`config.mk`:
```
export PLATFORM = asap7
export DESIGN_NAME = weave_pattern_gen_flat
export DESIGN_NICKNAME = d
export VERILOG_FILES = /design/src/rtl/weave_pkg.sv /design/src/rtl/weave_pattern_gen_if.sv /design/src/rtl/weave_draft_ram.sv /design/src/rtl/weave_pattern_gen.sv /design/src/flat_wrapper.sv
export SDC_FILE = /design/constraint.sdc
export NUM_CORES = 1
export LEC_CHECK = 0
export ABC_AREA = 1
export BUFFER_PORTS_ARGS = -buffer_cell BUFx2_ASAP7_75t_R
export CAP_MARGIN = 25
export CORE_MARGIN = 1.2
export CORE_UTILIZATION = 46
export CORNER = TC
export DETAILED_ROUTE_END_ITERATION = 7
export PLACE_DENSITY = 0.65
export SETUP_SLACK_MARGIN = 2.0
export SLEW_MARGIN = 20
export SYNTH_ARGS = -nofsm -noshare
export SYNTH_HDL_FRONTEND = slang
export SYNTH_HIERARCHICAL = 1
export SYNTH_MINIMUM_KEEP_SIZE = 0
export SYNTH_SLANG_ARGS = --single-unit
```
`constraint.sdc`:
```
# times in ps, capacitances in fF
create_clock -name clk -period 430 [get_ports clk]
set_input_delay 21.5 -clock clk [delete_from_list [all_inputs] [get_ports clk]]
set_output_delay 21.5 -clock clk [all_outputs]
set_load 1 [all_outputs]
```
`src/rtl/weave_pkg.sv`:
```
// Shared types and width helpers for the weave pattern generator.
package weave_pkg;

    // Pattern source selected at start.
    typedef enum logic [1:0] {
        MODE_DRAFT = 2'd0,
        MODE_PLAIN = 2'd1,
        MODE_TWILL = 2'd2,
        MODE_SATIN = 2'd3
    } weave_mode_e;

    // Controller states.
    typedef enum logic [1:0] {
        S_IDLE = 2'd0,
        S_LOAD = 2'd1,
        S_RUN  = 2'd2
    } weave_state_e;

    // Frame row counter / frame length width.
    localparam int unsigned ROW_W = 8;

    // Index width for an n-entry range, never narrower than one bit.
    function automatic int unsigned width_of(input int unsigned n);
        return (n < 2) ? 1 : $clog2(n);
    endfunction

    // Widths for the default configuration.
    localparam int unsigned DEF_WARP_W = 8;
    localparam int unsigned DEF_DEPTH  = 8;
    localparam int unsigned DEF_COL_W  = width_of(DEF_WARP_W);
    localparam int unsigned DEF_ADDR_W = width_of(DEF_DEPTH);

endpackage

```
`src/rtl/weave_pattern_gen_if.sv`:
```
// Draft load stream and pattern output stream of the weave generator.
interface weave_pattern_gen_if
    import weave_pkg::*;
#(
    parameter int unsigned WARP_W = 8
);
    localparam int unsigned COL_W = width_of(WARP_W);

    // Draft configuration stream
    logic              cfg_valid;
    logic              cfg_ready;
    logic [WARP_W-1:0] cfg_data;
    logic              cfg_last;

    // Pattern output stream
    logic              out_valid;
    logic              out_ready;
    logic              out_bit;
    logic [COL_W-1:0]  out_col;
    logic [ROW_W-1:0]  out_row;
    logic              out_eol;
    logic              out_eof;

    // Generator side
    modport master (
        input  cfg_valid, cfg_data, cfg_last, out_ready,
        output cfg_ready, out_valid, out_bit, out_col, out_row, out_eol, out_eof
    );

    // Driver / consumer side
    modport slave (
        output cfg_valid, cfg_data, cfg_last, out_ready,
        input  cfg_ready, out_valid, out_bit, out_col, out_row, out_eol, out_eof
    );

endinterface

```
`src/rtl/weave_draft_ram.sv`:
```
// DEPTH x WARP_W flop array holding the lift-plan draft.
// One synchronous write port, one combinational read port.
module weave_draft_ram
    import weave_pkg::*;
#(
    parameter  int unsigned WARP_W = 8,
    parameter  int unsigned DEPTH  = 8,
    localparam int unsigned ADDR_W = width_of(DEPTH)
) (
    input  logic              clk,
    input  logic              we,
    input  logic [ADDR_W-1:0] waddr,
    input  logic [WARP_W-1:0] wdata,
    input  logic [ADDR_W-1:0] raddr,
    output logic [WARP_W-1:0] rdata
);

    logic [WARP_W-1:0] mem [DEPTH];

    // Row write; contents are intentionally not reset.
    always_ff @(posedge clk) begin
        if (we) begin
            mem[waddr] <= wdata;
        end
    end

    assign rdata = mem[raddr];

endmodule

```
`src/rtl/weave_pattern_gen.sv`:
```
// Woven-cloth bit stream generator: one bit per warp/weft crossing,
// raster order (columns fastest), from a loaded draft or a built-in weave.
module weave_pattern_gen
    import weave_pkg::*;
#(
    parameter int unsigned WARP_W  = 8,
    parameter int unsigned DEPTH   = 8,
    parameter int unsigned TWILL_P = 4,
    parameter int unsigned SATIN_P = 8,
    parameter int unsigned SATIN_S = 3
) (
    input  logic                clk,
    input  logic                rst,
    weave_pattern_gen_if.master bus,
    input  logic [1:0]          mode,
    input  logic [ROW_W-1:0]    frame_rows,
    input  logic                start,
    input  logic                abort,
    output logic                busy
);

    localparam int unsigned COL_W  = width_of(WARP_W);
    localparam int unsigned ADDR_W = width_of(DEPTH);
    localparam int unsigned NR_W   = ADDR_W + 1;

    localparam logic [COL_W-1:0]  COL_LAST  = COL_W'(WARP_W - 1);
    localparam logic [ADDR_W-1:0] ADDR_LAST = ADDR_W'(DEPTH - 1);

    weave_state_e       state_q, state_d;
    logic [ADDR_W-1:0]  ptr_q, ptr_d;
    logic [NR_W-1:0]    num_rows_q, num_rows_d;
    weave_mode_e        mode_q, mode_d;
    logic [ROW_W-1:0]   frame_q, frame_d;
    logic [COL_W-1:0]   col_q, col_d;
    logic [ROW_W-1:0]   row_q, row_d;
    logic [ADDR_W-1:0]  drow_q, drow_d;

    logic               ram_we;
    logic [ADDR_W-1:0]  ram_waddr;
    logic [WARP_W-1:0]  draft_row;

    logic               cfg_fire;
    logic               xfer;
    logic               row_end;
    logic               frame_end;
    logic               start_ok;
    logic               draft_wrap;
    logic               pattern;
    logic [31:0]        col_ext, row_ext, twill_idx, satin_idx;

    weave_draft_ram #(
        .WARP_W (WARP_W),
        .DEPTH  (DEPTH)
    ) u_ram (
        .clk   (clk),
        .we    (ram_we),
        .waddr (ram_waddr),
        .wdata (bus.cfg_data),
        .raddr (drow_q),
        .rdata (draft_row)
    );

    assign cfg_fire   = bus.cfg_valid && bus.cfg_ready;
    assign xfer       = bus.out_valid && bus.out_ready;
    assign row_end    = (col_q == COL_LAST);
    assign frame_end  = (frame_q != '0) && row_end && (row_q == frame_q - ROW_W'(1));
    assign start_ok   = !((weave_mode_e'(mode) == MODE_DRAFT) && (num_rows_q == '0));
    // Draft row wraps by compare against the loaded row count (no divider).
    assign draft_wrap = ({1'b0, drow_q} == num_rows_q - NR_W'(1));

    // Next-state, load pointer, run counters and draft write control.
    always_comb begin
        state_d    = state_q;
        ptr_d      = ptr_q;
        num_rows_d = num_rows_q;
        mode_d     = mode_q;
        frame_d    = frame_q;
        col_d      = col_q;
        row_d      = row_q;
        drow_d     = drow_q;
        ram_we     = 1'b0;
        ram_waddr  = ptr_q;

        case (state_q)
            S_IDLE: begin
                if (cfg_fire) begin
                    // A cfg beat always begins a fresh load at row 0 and beats start.
                    ram_we    = 1'b1;
                    ram_waddr = '0;
                    if (bus.cfg_last) begin
                        num_rows_d = NR_W'(1);
                    end else begin
                        ptr_d   = ADDR_W'(1);
                        state_d = S_LOAD;
                    end
                end else if (start && !abort && start_ok) begin
                    mode_d  = weave_mode_e'(mode);
                    frame_d = frame_rows;
                    col_d   = '0;
                    row_d   = '0;
                    drow_d  = '0;
                    state_d = S_RUN;
                end
            end

            S_LOAD: begin
                if (cfg_fire) begin
                    ram_we    = 1'b1;
                    ram_waddr = ptr_q;
                end
                if (abort) begin
                    state_d = S_IDLE;
                end else if (cfg_fire) begin
                    if (bus.cfg_last || (ptr_q == ADDR_LAST)) begin
                        num_rows_d = {1'b0, ptr_q} + NR_W'(1);
                        state_d    = S_IDLE;
                    end else begin
                        ptr_d = ptr_q + ADDR_W'(1);
                    end
                end
            end

            S_RUN: begin
                if (abort) begin
                    state_d = S_IDLE;
                end else if (xfer) begin
                    if (frame_end) begin
                        state_d = S_IDLE;
                    end
                    if (row_end) begin
                        col_d  = '0;
                        row_d  = row_q + ROW_W'(1);
                        drow_d = draft_wrap ? '0 : drow_q + ADDR_W'(1);
                    end else begin
                        col_d = col_q + COL_W'(1);
                    end
                end
            end

            default: begin
                state_d = S_IDLE;
            end
        endcase
    end

    // State and counter registers with synchronous reset.
    always_ff @(posedge clk) begin
        if (rst) begin
            state_q    <= S_IDLE;
            ptr_q      <= '0;
            num_rows_q <= '0;
            mode_q     <= MODE_DRAFT;
            frame_q    <= '0;
            col_q      <= '0;
            row_q      <= '0;
            drow_q     <= '0;
        end else begin
            state_q    <= state_d;
            ptr_q      <= ptr_d;
            num_rows_q <= num_rows_d;
            mode_q     <= mode_d;
            frame_q    <= frame_d;
            col_q      <= col_d;
            row_q      <= row_d;
            drow_q     <= drow_d;
        end
    end

    // Built-in weave index arithmetic, truncated to the repeat mask.
    assign col_ext   = 32'(col_q);
    assign row_ext   = 32'(row_q);
    assign twill_idx = (col_ext + row_ext) & 32'(TWILL_P - 1);
    assign satin_idx = (col_ext * 32'(SATIN_S) + row_ext) & 32'(SATIN_P - 1);

    // Crossing value for the current column/row in the latched mode.
    always_comb begin
        pattern = 1'b0;
        case (mode_q)
            MODE_DRAFT: pattern = draft_row[col_q];
            MODE_PLAIN: pattern = col_q[0] ^ row_q[0];
            MODE_TWILL: pattern = (twill_idx < 32'(TWILL_P / 2));
            MODE_SATIN: pattern = (satin_idx == '0);
            default:    pattern = 1'b0;
        endcase
    end

    // Payload is a pure function of registered state, so it holds under backpressure.
    assign bus.cfg_ready = (state_q != S_RUN);
    assign bus.out_valid = (state_q == S_RUN);
    assign bus.out_bit   = bus.out_valid && pattern;
    assign bus.out_col   = col_q;
    assign bus.out_row   = row_q;
    assign bus.out_eol   = bus.out_valid && row_end;
    assign bus.out_eof   = bus.out_valid && frame_end;
    assign busy          = (state_q != S_IDLE);

endmodule

```
`src/flat_wrapper.sv`:
```
// flat-port wrapper written by rule: the top's interface ports become plain ports
module weave_pattern_gen_flat import weave_pkg::*;
#(
    parameter int unsigned WARP_W  = 8,
    parameter int unsigned DEPTH   = 8,
    parameter int unsigned TWILL_P = 4,
    parameter int unsigned SATIN_P = 8,
    parameter int unsigned SATIN_S = 3
)
  (clk, rst, mode, frame_rows, start, abort, busy, bus_cfg_valid, bus_cfg_data, bus_cfg_last, bus_out_ready, bus_cfg_ready, bus_out_valid, bus_out_bit, bus_out_col, bus_out_row, bus_out_eol, bus_out_eof);
  weave_pattern_gen_if #(.WARP_W(WARP_W)) bus_i ();
  input  logic clk;
  input  logic rst;
  input  logic [1:0] mode;
  input  logic [ROW_W-1:0] frame_rows;
  input  logic start;
  input  logic abort;
  output logic busy;
  input wire logic [$bits(bus_i.cfg_valid)-1:0] bus_cfg_valid;
  input wire logic [$bits(bus_i.cfg_data)-1:0] bus_cfg_data;
  input wire logic [$bits(bus_i.cfg_last)-1:0] bus_cfg_last;
  input wire logic [$bits(bus_i.out_ready)-1:0] bus_out_ready;
  output wire logic [$bits(bus_i.cfg_ready)-1:0] bus_cfg_ready;
  output wire logic [$bits(bus_i.out_valid)-1:0] bus_out_valid;
  output wire logic [$bits(bus_i.out_bit)-1:0] bus_out_bit;
  output wire logic [$bits(bus_i.out_col)-1:0] bus_out_col;
  output wire logic [$bits(bus_i.out_row)-1:0] bus_out_row;
  output wire logic [$bits(bus_i.out_eol)-1:0] bus_out_eol;
  output wire logic [$bits(bus_i.out_eof)-1:0] bus_out_eof;
  assign bus_i.cfg_valid = bus_cfg_valid;
  assign bus_i.cfg_data = bus_cfg_data;
  assign bus_i.cfg_last = bus_cfg_last;
  assign bus_i.out_ready = bus_out_ready;
  assign bus_cfg_ready = bus_i.cfg_ready;
  assign bus_out_valid = bus_i.out_valid;
  assign bus_out_bit = bus_i.out_bit;
  assign bus_out_col = bus_i.out_col;
  assign bus_out_row = bus_i.out_row;
  assign bus_out_eol = bus_i.out_eol;
  assign bus_out_eof = bus_i.out_eof;
  weave_pattern_gen #(.WARP_W(WARP_W), .DEPTH(DEPTH), .TWILL_P(TWILL_P), .SATIN_P(SATIN_P), .SATIN_S(SATIN_S)) u_core (.clk(clk), .rst(rst), .bus(bus_i), .mode(mode), .frame_rows(frame_rows), .start(start), .abort(abort), .busy(busy));
endmodule
```
==> out/results.md, run 1 <==
| Metric | Reported | Unit |
|:---|:---|:---|
| M3 routed wirelength | 774 | um |
| Core area | 177 | um2 |
| Number of antenna-violating nets in the routed design | 0 | - |
| Highest fanout seen on the critical path | 48 | - |
| Buffer levels on the longest clock path | 2 | - |
| Data arrival time at the worst-slack endpoint | 393 | ps |
| Min cycle time layout | 415 | ps |
| Routed len/inst | 1.79 | um |
| Nets in the synthesized netlist | 713 | - |
| Warnings from Yosys | 34 | - |
| Chip width | 15.9 | um |
| Gpl congestion | 0.560 | - |
| Register bit total from synthesis | 97 | - |
| Ys flop type | DFFHQNx1_ASAP7_75t_R | - |
| Synthesized cell area | 83.4 | um2 |
| Synth top area cells | DFFHQNx1_ASAP7_75t_R, NAND2x1_ASAP7_75t_R, NOR2x1_ASAP7_75t_R | - |
| M4 wire length | 69 | um |
| Critical Path End Type | output port | - |
| Post-placement setup slack | 59.4 | ps |
| Fill count | 950 | - |
| Final critical-path share of the clock period | 96.4 | % |
| Required time of the critical path | 409 | ps |
| Share of flip-flops with an asynchronous set or reset after synthesis | 0 | % |
| Most area-hungry cell type in the Yosys netlist | DFFHQNx1_ASAP7_75t_R | - |
| Min-Delay Path Class | in2reg | - |
| DRT M2 WL | 672 | um |
| Hold-critical path depth | 5 | - |
| Via count of the routed design | 5600 | - |
| Uppermost layer routed | M5 | - |
| Grt ovf | 0 | - |
| Achievable clock frequency | 2410 | MHz |
| Status | completed | - |
| Starting utilization of the core area | 47.1 | % |
| Layout Nets | 788 | - |
| Number of hold violations in the final report | 0 | - |
| Largest net degree at the start of global routing | 49 | - |
| Total power divided by cell area | 8400 | nW/um2 |
| Min setup slack post-route | 15.4 | ps |
| Number of cells produced by synthesis | 688 | - |
| Static Leakage | 84.3 | nW |
| Endpoint of the worst hold-timing path | u_core/state_q[1]$_SDFFE_PP0P_ | - |
| Avg Vias per Cell | 6.47 | - |
| Type of the worst setup path | reg2out | - |
| Clock transition time at the flip-flop clock pins of the worst setup and hold paths | 27 | ps |
| Peak supply drop | 2860 | uV |
| ANT cells | 0 | - |
| Reg-to-reg critical path startpoint | u_core/num_rows_q[1]$_SDFFE_PP0P_ | - |
| Final routed wirelength across all metal layers | 1550 | um |
| Clock sink count | 97 | - |
| Worst-case headroom to the max-slew limit | 62.1 | % |
| Clk_skew | 4.06 | ps |
| IO Port Bufs | 41 | - |
| Sequential-to-total area share from yosys stat | 33.9 | % |
| Synthesized area per cell | 0.121 | um2 |
| GRT Total Usage | 7.84 | % |
| Unique masters post-synth | 36 | - |
| Clock Root Buffer | BUFx4_ASAP7_75t_R | - |
| Clock insertion delay at the later pin of the skew report | 65 | ps |
| Total number of H-tree levels | 3 | - |
| Total negative setup slack | 0 | ps |
| I/O pin count | 42 | - |
| DRC violation count after routing | 0 | - |
| RSZ-0062 raised after global routing | false | - |
| Die span in y | 15.9 | um |
| Share of post-route cells with drive strength above 1 | 35.7 | % |
| Tightest Pin Transition | 121 | ps |
| Hold wc startpoint | bus_out_ready | - |
| Global-route wire length before repair | 2540 | um |
| Max-slew violations | 0 | - |
| Area fraction of the dominant cell type after synthesis | 33.9 | % |
| TritonCTS buffer count | 9 | - |
| Die area | 252 | um2 |
| Final Setup Violations | 0 | - |
| Capture instance of the worst register-to-register path | u_core/frame_q[1]$_SDFFE_PP0P_ | - |
| Vias in the first global route | 5443 | - |
| R2R Setup Slk | 113 | ps |
| CTS tree | done | - |
| Initial DRT Pass Iterations | 4 | - |
| Area growth from synthesis to final layout | 11.3 | % |
| Violation count after the first detailed-route iteration | 63 | - |
| Number of maximum-capacitance violations | 0 | - |
| Row Count | 49 | - |
| Number of cell instances on the worst register-to-register path | 8 | - |
| Critical path startpoint category | register | - |
| HPWL after DPL | 1150 | um |
[registers in the layout (all words and copies together) (netlist names), 3 cells and up]
| signal | flops |
|---|---|
| u_core/u_ram/mem | 64 |
| u_core/bus.out_row | 8 |
| u_core/frame_q | 8 |
| u_core/num_rows_q | 4 |
| u_core/bus.out_col | 3 |
| u_core/drow_q | 3 |
| u_core/ptr_q | 3 |
[per-stage QoR]
step	hold WS [ps]	power [W]	cells	area [um2]	utilization, %
2_1_floorplan	32.3	0.000585	688	83.4	-
3_3_place_gp	48.8	0.000605	807	87.3	49.3
3_5_place_dp	49.0	0.000607	807	87.3	49.3
4_1_cts	2.97	0.000782	865	92.7	52.3
5_1_grt	1.77	0.000805	865	92.8	52.4
6_report	6.02	0.000780	865	92.8	52.4
[worst max-delay path, stage by stage, from the launching register on]
cell,delay (ps)
DFFHQNx1_ASAP7_75t_R,63
INVx2_ASAP7_75t_R,16
BUFx12f_ASAP7_75t_R,25
OR2x2_ASAP7_75t_R,36
AOI21x1_ASAP7_75t_R,13
OAI21x1_ASAP7_75t_R,12
NAND2x1_ASAP7_75t_R,20
OA21x2_ASAP7_75t_R,25
OAI21x1_ASAP7_75t_R,13
AOI22x1_ASAP7_75t_R,17
OA21x2_ASAP7_75t_R,26
OA21x2_ASAP7_75t_R,21
BUFx2_ASAP7_75t_R,19
[synthesized netlist by cell type, types with 3 or more instances]
| cell type | count |
|---|---|
| AND2x2_ASAP7_75t_R | 28 |
| NAND2x1_ASAP7_75t_R | 83 |
| OAI21x1_ASAP7_75t_R | 42 |
| BUFx6f_ASAP7_75t_R | 5 |
| XNOR2x2_ASAP7_75t_R | 3 |
| OA21x2_ASAP7_75t_R | 61 |
| BUFx2_ASAP7_75t_R | 6 |
| INVx1_ASAP7_75t_R | 87 |
| NAND3x1_ASAP7_75t_R | 6 |
| DFFHQNx1_ASAP7_75t_R | 97 |
| BUFx3_ASAP7_75t_R | 12 |
| AO21x2_ASAP7_75t_R | 7 |
| INVx2_ASAP7_75t_R | 6 |
| AND3x1_ASAP7_75t_R | 9 |
| AO21x1_ASAP7_75t_R | 43 |
| OR2x2_ASAP7_75t_R | 17 |
| BUFx4f_ASAP7_75t_R | 3 |
| XOR2x2_ASAP7_75t_R | 16 |
| OA211x2_ASAP7_75t_R | 9 |
| AOI21x1_ASAP7_75t_R | 30 |
| NAND2x2_ASAP7_75t_R | 9 |
| NOR2x2_ASAP7_75t_R | 7 |
| OR3x1_ASAP7_75t_R | 10 |
| NOR2x1_ASAP7_75t_R | 75 |
[logic make-up after synthesis]
logic type                count (synthesis)  synth area share, %
xor gates and xnor gates                 20                 3.86
DFF                                      97                 33.9
buffers and inverters                   120                 8.15
AOI/OAI and AO/OA                       200                 25.7
and+or+nand+nor                         251                 28.4
[cells in the final DEF, fill, tap and decap left out, types with 10 or more instances in the layout]
cell and count:
AND2x2_ASAP7_75t_R 28, AO21x1_ASAP7_75t_R 43, AOI21x1_ASAP7_75t_R 30, BUFx2_ASAP7_75t_R 82, DFFHQNx1_ASAP7_75t_R 97, INVx1_ASAP7_75t_R 86
NAND2x1_ASAP7_75t_R 83, NOR2x1_ASAP7_75t_R 75, OA21x2_ASAP7_75t_R 61, OAI21x1_ASAP7_75t_R 42, OR2x2_ASAP7_75t_R 17, OR3x1_ASAP7_75t_R 10
XOR2x2_ASAP7_75t_R 16
[where the power goes]
group	leakage [nW]	internal, W	switching (W)	total, W
clock network	2.75	0.0000870	0.0000904	0.000177
registers	21.6	0.000345	0.0000264	0.000371
logic	60.0	0.000118	0.000113	0.000231
[worst max path at each step]
stage,from,to,depth (start not counted)
5_1_grt,u_core/drow_q[1]$_SDFFE_PP0P_,bus_out_bit,13
3_3_place_gp,u_core/drow_q[1]$_SDFFE_PP0P_,bus_out_bit,12
6_report,u_core/drow_q[0]$_SDFFE_PP0P_,bus_out_bit,12
4_1_cts,u_core/drow_q[0]$_SDFFE_PP0P_,bus_out_bit,12
3_5_place_dp,u_core/drow_q[1]$_SDFFE_PP0P_,bus_out_bit,12
2_1_floorplan,u_core/drow_q[0]$_SDFFE_PP0P_,bus_out_bit,12
[cell type report]
class | instances | area, um2 | share of cell area [%]
inverters | 94 | 4.26 | 4.59
multi-input cells | 471 | 48.3 | 52.1
clock inverters | 2 | 0.175 | 0.189
well taps | 98 | 2.86 | 3.08
repair buffers | 90 | 7.03 | 7.57
flip-flops and latches | 97 | 28.3 | 30.5
clock buffers | 13 | 1.88 | 2.03
[timing repair]
item | in CTS | in global routing
setup buffers | 2 | 0
endpoints found under the setup margin | 1 | 1
gates cloned | 0 | 0
gates resized for setup | 3 | 3
hold buffers | 41 | 0
hold endpoints to repair | 48 | 0
pin swaps | 0 | 1
[routing by layer]
metal	global-route usage [%]	vias to the layer above
M1	-	2348
M2	17.9	3083
M3	16.4	141
M4	1.47	28
M5	2.15	0
M6	0	0
M7	0	-
Note: power is estimated with default switching activity, not from simulation.
==> run 2, diff against run 1 <==
- SYNTH_HIERARCHICAL: 1 -> default
- SYNTH_MINIMUM_KEEP_SIZE: 0 -> default
==> out/results.md, run 2 <==
| Metric | Reported | Unit |
|:---|:---|:---|
| ANT cells | 0 | - |
| Critical path startpoint category | register | - |
| Buffer levels on the longest clock path | 2 | - |
| Reg-to-reg critical path startpoint | u_core.state_q[1]$_SDFFE_PP0P_ | - |
| Min-Delay Path Class | in2reg | - |
| Max reg flops | 64 | - |
| Row Count | 48 | - |
| Total negative setup slack | 0 | ps |
| Hold-critical path depth | 5 | - |
| Gpl congestion | 0.549 | - |
| Required time of the critical path | 409 | ps |
| Number of cells produced by synthesis | 666 | - |
| Static Leakage | 77.9 | nW |
| Area taken by multi-input logic gates | 46.3 | um2 |
| Number of hold violations in the final report | 0 | - |
| Clock sink count | 100 | - |
| Hold wc startpoint | frame_rows[5] | - |
| Total number of H-tree levels | 3 | - |
| Clock insertion delay at the later pin of the skew report | 68 | ps |
| Highest fanout seen on the critical path | 8 | - |
| Routed len/inst | 1.92 | um |
| Most common cell in the synthesized netlist | AO21x1_ASAP7_75t_R | - |
| Largest net degree at the start of global routing | 34 | - |
| Area fraction of the dominant cell type after synthesis | 35.6 | % |
| IO Port Bufs | 41 | - |
| Register bit total from synthesis | 100 | - |
| Warnings from Yosys | 1 | - |
| Achievable clock frequency | 2530 | MHz |
| M4 wire length | 117 | um |
| Synthesized area per cell | 0.123 | um2 |
| Tightest Pin Transition | 149 | ps |
| Final critical-path share of the clock period | 92.0 | % |
| Cells along the critical path | NAND2x2 -> NOR2x2 -> XOR2x1 -> XOR2x1 -> INVx1 -> NAND2x1 -> NOR2x1 -> AND3x1 -> BUFx2 | - |
| Clock Root Buffer | BUFx4_ASAP7_75t_R | - |
| Status | completed | - |
| Synth cell count leaders | AO21x1_ASAP7_75t_R, DFFHQNx1_ASAP7_75t_R, NOR2x1_ASAP7_75t_R | - |
| Max-slew violations | 0 | - |
| Register with the most flip-flops | u_core.u_ram.mem | - |
| Total power divided by cell area | 8450 | nW/um2 |
| Worst-case headroom to the max-slew limit | 53.3 | % |
| Grt ovf | 0 | - |
| GRT Total Usage | 8.13 | % |
| Type of the worst setup path | reg2out | - |
| RSZ-0062 raised after global routing | false | - |
| Core area | 172 | um2 |
| Final routed wirelength across all metal layers | 1600 | um |
| Initial DRT Pass Iterations | 3 | - |
| R2R Setup Slk | 103 | ps |
| Chip width | 15.8 | um |
| Avg Vias per Cell | 6.83 | - |
| DRC violation count after routing | 0 | - |
| Ys flop type | DFFHQNx1_ASAP7_75t_R | - |
| Peak supply drop | 2830 | uV |
| Final Setup Violations | 0 | - |
| Die area | 248 | um2 |
| Area growth from synthesis to final layout | 10.6 | % |
| Most area-hungry cell type in the Yosys netlist | DFFHQNx1_ASAP7_75t_R | - |
| Commonest cells after routing, fill and taps aside | AO21x1_ASAP7_75t_R, DFFHQNx1_ASAP7_75t_R, NOR2x1_ASAP7_75t_R, BUFx2_ASAP7_75t_R, INVx1_ASAP7_75t_R | - |
| Die span in y | 15.8 | um |
| Nets in the synthesized netlist | 691 | - |
| HPWL after DPL | 1120 | um |
| Delay contributed by the slowest stage of the critical path | 92 | ps |
| Number of cell instances on the worst register-to-register path | 9 | - |
| Critical Path End Type | output port | - |
| CTS tree | done | - |
| Clock transition time at the flip-flop clock pins of the worst setup and hold paths | 32 | ps |
| Fill count | 888 | - |
| M3 routed wirelength | 790 | um |
| Global-route wire length before repair | 2580 | um |
| Share of post-route cells with drive strength above 1 | 29.2 | % |
| Number of antenna-violating nets in the routed design | 0 | - |
| Synth top area cells | DFFHQNx1_ASAP7_75t_R, AO21x1_ASAP7_75t_R, NOR2x1_ASAP7_75t_R | - |
| TritonCTS buffer count | 9 | - |
| I/O pin count | 42 | - |
| Data arrival time at the worst-slack endpoint | 374 | ps |
| Violation count after the first detailed-route iteration | 71 | - |
| Vias in the first global route | 5356 | - |
| Synthesized cell area | 82.0 | um2 |
| Most frequent standard cell in the layout excluding fill and tap cells | AO21x1_ASAP7_75t_R | - |
| Via count of the routed design | 5703 | - |
| Endpoint of the worst hold-timing path | u_core.frame_q[5]$_SDFFE_PP0P_ | - |
| Starting utilization of the core area | 47.6 | % |
| DRT M2 WL | 652 | um |
| Area taken by flip-flops and latches | 29.2 | um2 |
| Number of instances resized during post-cts repair | 0 | - |
| Cell with the largest stage delay on the worst path | DFFHQNx1_ASAP7_75t_R | - |
| Worst hold slack | 5.01 | ps |
| Layout Nets | 759 | - |
| Sequential-to-total area share from yosys stat | 35.6 | % |
| Unique masters post-synth | 33 | - |
| Clk_skew | 4.95 | ps |
| Share of flip-flops with an asynchronous set or reset after synthesis | 0 | % |
| Min cycle time layout | 396 | ps |
| Cell repeated most along the worst path | XOR2x1_ASAP7_75t_R | - |
| Number of maximum-capacitance violations | 0 | - |
## run 2: cell count changes after synthesis, sizes merged, moves of 14 or more
cell,before,now
NOR2,82,99
OA21,61,40
OAI21,42,28
INV,94,75
NAND2,92,47
AO21,50,126
OR2,17,1
## run 2: routing by layer
layer | part of all wire (%) | track usage (%)
M3 | 49 | 16.7
M5 | 2.6 | 1.74
M2 | 41 | 18.8
M7 | 0 | 0
M4 | 7.3 | 2.08
M6 | 0 | 0
## run 2: how the worst max path moves through the flow
stage                                 startpoint                             to  slack (ps)  depth (start not counted)
2_1_floorplan  u_core.num_rows_q[1]$_SDFFE_PP0P_                       register         147                          8
3_3_place_gp      u_core.state_q[1]$_SDFFE_PP0P_                       register         112                          9
3_5_place_dp      u_core.state_q[1]$_SDFFE_PP0P_  u_core.drow_q[1]$_SDFFE_PP0P_         107                          9
4_1_cts           u_core.frame_q[1]$_SDFFE_PP0P_                    bus_out_eof          31                          9
5_1_grt           u_core.frame_q[1]$_SDFFE_PP0P_                    bus_out_eof          18                          9
6_report          u_core.frame_q[1]$_SDFFE_PP0P_                    bus_out_eof          34                          9
## run 2: final cells by class
class                      instances  share of cell area (%)
multi-input combinational        458                    51.0
sequential                       100                    32.1
timing repair buffer              90                    7.30
inverter                          75                    3.79
tap                               96                    3.09
clock inverter                     6                    1.49
clock buffer                      10                    1.14
## run 2: critical path, delay by kind of cell (launching register included)
kind	cells	cell delay, ps
and+or+nand+nor	5	116
DFF	1	91
xor gates and xnor gates	2	63
buffers and inverters	2	33
## run 2: report_power, final
part | total [W] | switching [W] | internal, W
clock | 0.000162 | 0.000108 | 0.0000535
sequential | 0.000388 | 0.0000344 | 0.000354
combinational | 0.000216 | 0.000103 | 0.000113
total | 0.000766 | 0.000246 | 0.000520
## run 2: timing repair
item / CTS / global route
hold endpoints to repair: 77 / 0
setup buffers: 0 / 0
hold buffers: 45 / 0
## run 2: kinds of logic (layout without fill, tap and decap cells)
logic type,after synthesis,after routing,synth area share (%)
compound gates,234,234,28.3
simple gates,210,210,25.4
buf+inv,108,181,8.00
flops,100,100,35.6
xor+xnor,14,14,2.77
## run 2: per-stage QoR
stage / utilization, % / std cells / setup WS [ps] / cell area [um2] / power (W)
after floorplan: - / 666 / 147 / 82.0 / 0.000588
after global placement: 49.4 / 774 / 112 / 85.0 / 0.000607
after detailed placement: 49.4 / 774 / 107 / 85.0 / 0.000609
after CTS: 52.7 / 835 / 31.0 / 90.7 / 0.000770
after global routing: 52.7 / 835 / 17.8 / 90.7 / 0.000791
final: 52.7 / 835 / 34.3 / 90.7 / 0.000766
==> run 3, diff against run 2 <==
- CTS_BUF_LIST: default -> BUFx4_ASAP7_75t_R BUFx8_ASAP7_75t_R
==> out/results.md, run 3 (synthesis results as in run 2) <==
| Metric | Reported | Unit |
|:---|:---|:---|
| Clock share of power | 21.4 | % |
| Final routed wirelength across all metal layers | 1600 | um |
| Initial DRT Pass Iterations | 3 | - |
| Net switching power | 0.000245 | W |
| Required time of the critical path | 409 | ps |
| Register with the most flip-flops | u_core.u_ram.mem | - |
| Final Setup Violations | 0 | - |
| Type of the worst setup path | reg2out | - |
| Tightest Pin Transition | 151 | ps |
| Highest fanout seen on the critical path | 8 | - |
| Worst-case headroom to the max-slew limit | 52.7 | % |
| Clk_skew | 4.92 | ps |
| Number of hold violations in the final report | 0 | - |
| Vias in the first global route | 5356 | - |
| Min cycle time layout | 396 | ps |
| Utilization after layout | 52.7 | % |
| I/O pin count | 42 | - |
| Total negative setup slack | 0 | ps |
| Hold-critical path depth | 5 | - |
| Non-filler instance count after layout | 835 | - |
| Fill count | 887 | - |
| Max-slew violations | 0 | - |
| Fraction of power consumed by sequential logic | 50.5 | % |
| Total power divided by cell area | 8480 | nW/um2 |
| Area growth from synthesis to final layout | 10.7 | % |
| Core area | 172 | um2 |
| Share of post-route cells with drive strength above 1 | 29.2 | % |
| Data arrival time at the worst-slack endpoint | 374 | ps |
| HPWL after DPL | 1120 | um |
| Routed len/inst | 1.92 | um |
| Proportion of total power due to net switching | 31.9 | % |
| Total number of H-tree levels | 3 | - |
| Max reg flops | 64 | - |
| IO Port Bufs | 41 | - |
| Hold wc startpoint | frame_rows[5] | - |
| DRC violation count after routing | 0 | - |
| Chip width | 15.8 | um |
| Die span in y | 15.8 | um |
| Global-route wire length before repair | 2580 | um |
| Reg-to-reg critical path startpoint | u_core.state_q[1]$_SDFFE_PP0P_ | - |
| Critical Path End Type | output port | - |
| Layout Nets | 759 | - |
| Clock transition time at the flip-flop clock pins of the worst setup and hold paths | 32 | ps |
| Largest net degree at the start of global routing | 34 | - |
| Endpoint of the worst hold-timing path | u_core.frame_q[5]$_SDFFE_PP0P_ | - |
| Most frequent standard cell in the layout excluding fill and tap cells | AO21x1_ASAP7_75t_R | - |
| ANT cells | 0 | - |
| TritonCTS buffer count | 9 | - |
| DP Cell Count | 774 | - |
| Gpl congestion | 0.549 | - |
| Clock Root Buffer | BUFx4_ASAP7_75t_R | - |
| CTS tree | done | - |
| Number of maximum-capacitance violations | 0 | - |
| Status | completed | - |
| Commonest cells after routing, fill and taps aside | AO21x1_ASAP7_75t_R, DFFHQNx1_ASAP7_75t_R, NOR2x1_ASAP7_75t_R, BUFx2_ASAP7_75t_R, INVx1_ASAP7_75t_R | - |
| Buffer count from post-CTS setup fixing | 0 | - |
| Logic gate share of total power | 28.1 | % |
| Critical path startpoint category | register | - |
| Die area | 248 | um2 |
| Number of cell instances on the worst register-to-register path | 9 | - |
| GRT Total Usage | 8.13 | % |
| Row Count | 48 | - |
| Number of antenna-violating nets in the routed design | 0 | - |
| RSZ-0062 raised after global routing | false | - |
| R2R Setup Slk | 103 | ps |
| Clock insertion delay at the later pin of the skew report | 68 | ps |
| Achievable clock frequency | 2530 | MHz |
| Avg Vias per Cell | 6.85 | - |
| Min-Delay Path Class | in2reg | - |
| Via count of the routed design | 5718 | - |
| Clock sink count | 100 | - |
| Grt ovf | 0 | - |
| Internal power consumption | 0.000524 | W |
| Starting utilization of the core area | 47.6 | % |
| Buffer levels on the longest clock path | 2 | - |
| Static Leakage | 78.0 | nW |
| Final critical-path share of the clock period | 92.0 | % |
| Violation count after the first detailed-route iteration | 81 | - |
| Peak supply drop | 2940 | uV |
-- run 3: cell type report --
type	instances	area, um2	share of cell area (%)
flip-flops and latches	100	29.2	32.1
multi-input cells	458	46.3	51.0
well taps	96	2.80	3.08
clock inverters	6	1.36	1.49
repair buffers	90	6.62	7.29
inverters	75	3.44	3.79
clock buffers	10	1.09	1.20
-- run 3: worst max path at each step --
stage / from / to / slack (ps) / depth (start not counted)
2_1_floorplan: u_core.num_rows_q[1]$_SDFFE_PP0P_ / register / 147 / 8
3_3_place_gp: u_core.state_q[1]$_SDFFE_PP0P_ / register / 112 / 9
3_5_place_dp: u_core.state_q[1]$_SDFFE_PP0P_ / u_core.drow_q[1]$_SDFFE_PP0P_ / 107 / 9
4_1_cts: u_core.frame_q[1]$_SDFFE_PP0P_ / bus_out_eof / 31 / 9
5_1_grt: u_core.frame_q[1]$_SDFFE_PP0P_ / bus_out_eof / 18 / 9
6_report: u_core.frame_q[1]$_SDFFE_PP0P_ / bus_out_eof / 34 / 9
-- run 3: repair_timing --
action                    CTS  global route
hold endpoints to repair   77             0
gates resized for setup     0             0
hold buffers               45             0
-- run 3: stage by stage --
| step | instance area (um2) | setup slack, ps | hold slack (ps) | power (W) |
|---|---|---|---|---|
| after CTS | 90.8 | 31.0 | 2.42 | 0.000773 |
| after global placement | 85.0 | 112 | 48.2 | 0.000607 |
| after floorplan | 82.0 | 147 | 28.3 | 0.000588 |
| after detailed placement | 85.0 | 107 | 48.9 | 0.000609 |
| after global routing | 90.8 | 17.8 | 0.893 | 0.000795 |
| final | 90.8 | 34.4 | 4.78 | 0.000769 |
-- run 3: layer usage --
| metal | vias up | global-route usage [%] | wire (um) |
|---|---|---|---|
| M1 | 2315 | - | - |
| M2 | 3088 | 18.8 | 645 |
| M3 | 276 | 16.7 | 791 |
| M4 | 39 | 2.08 | 122 |
| M5 | 0 | 1.74 | 41 |
| M6 | 0 | 0 | 0 |
| M7 | - | 0 | 0 |
-- run 3: worst max-delay path: stages (launching register included) --
cell                  delay, ps
DFFHQNx1_ASAP7_75t_R         91
NAND2x2_ASAP7_75t_R          32
NOR2x2_ASAP7_75t_R           28
XOR2x1_ASAP7_75t_R           33
XOR2x1_ASAP7_75t_R           31
INVx1_ASAP7_75t_R            14
NAND2x1_ASAP7_75t_R          12
NOR2x1_ASAP7_75t_R           18
AND3x1_ASAP7_75t_R           26
BUFx2_ASAP7_75t_R            19
-- run 3: power by group through the flow --
stage / Clock, W / Sequential [W] / Combinational (W)
CTS: 0.000168 / 0.000389 / 0.000216
finish: 0.000165 / 0.000388 / 0.000216
global route: 0.000176 / 0.000392 / 0.000227
detailed placement: 0 / 0.000401 / 0.000208
global placement: 0 / 0.000401 / 0.000207
floorplan: 0 / 0.000396 / 0.000191
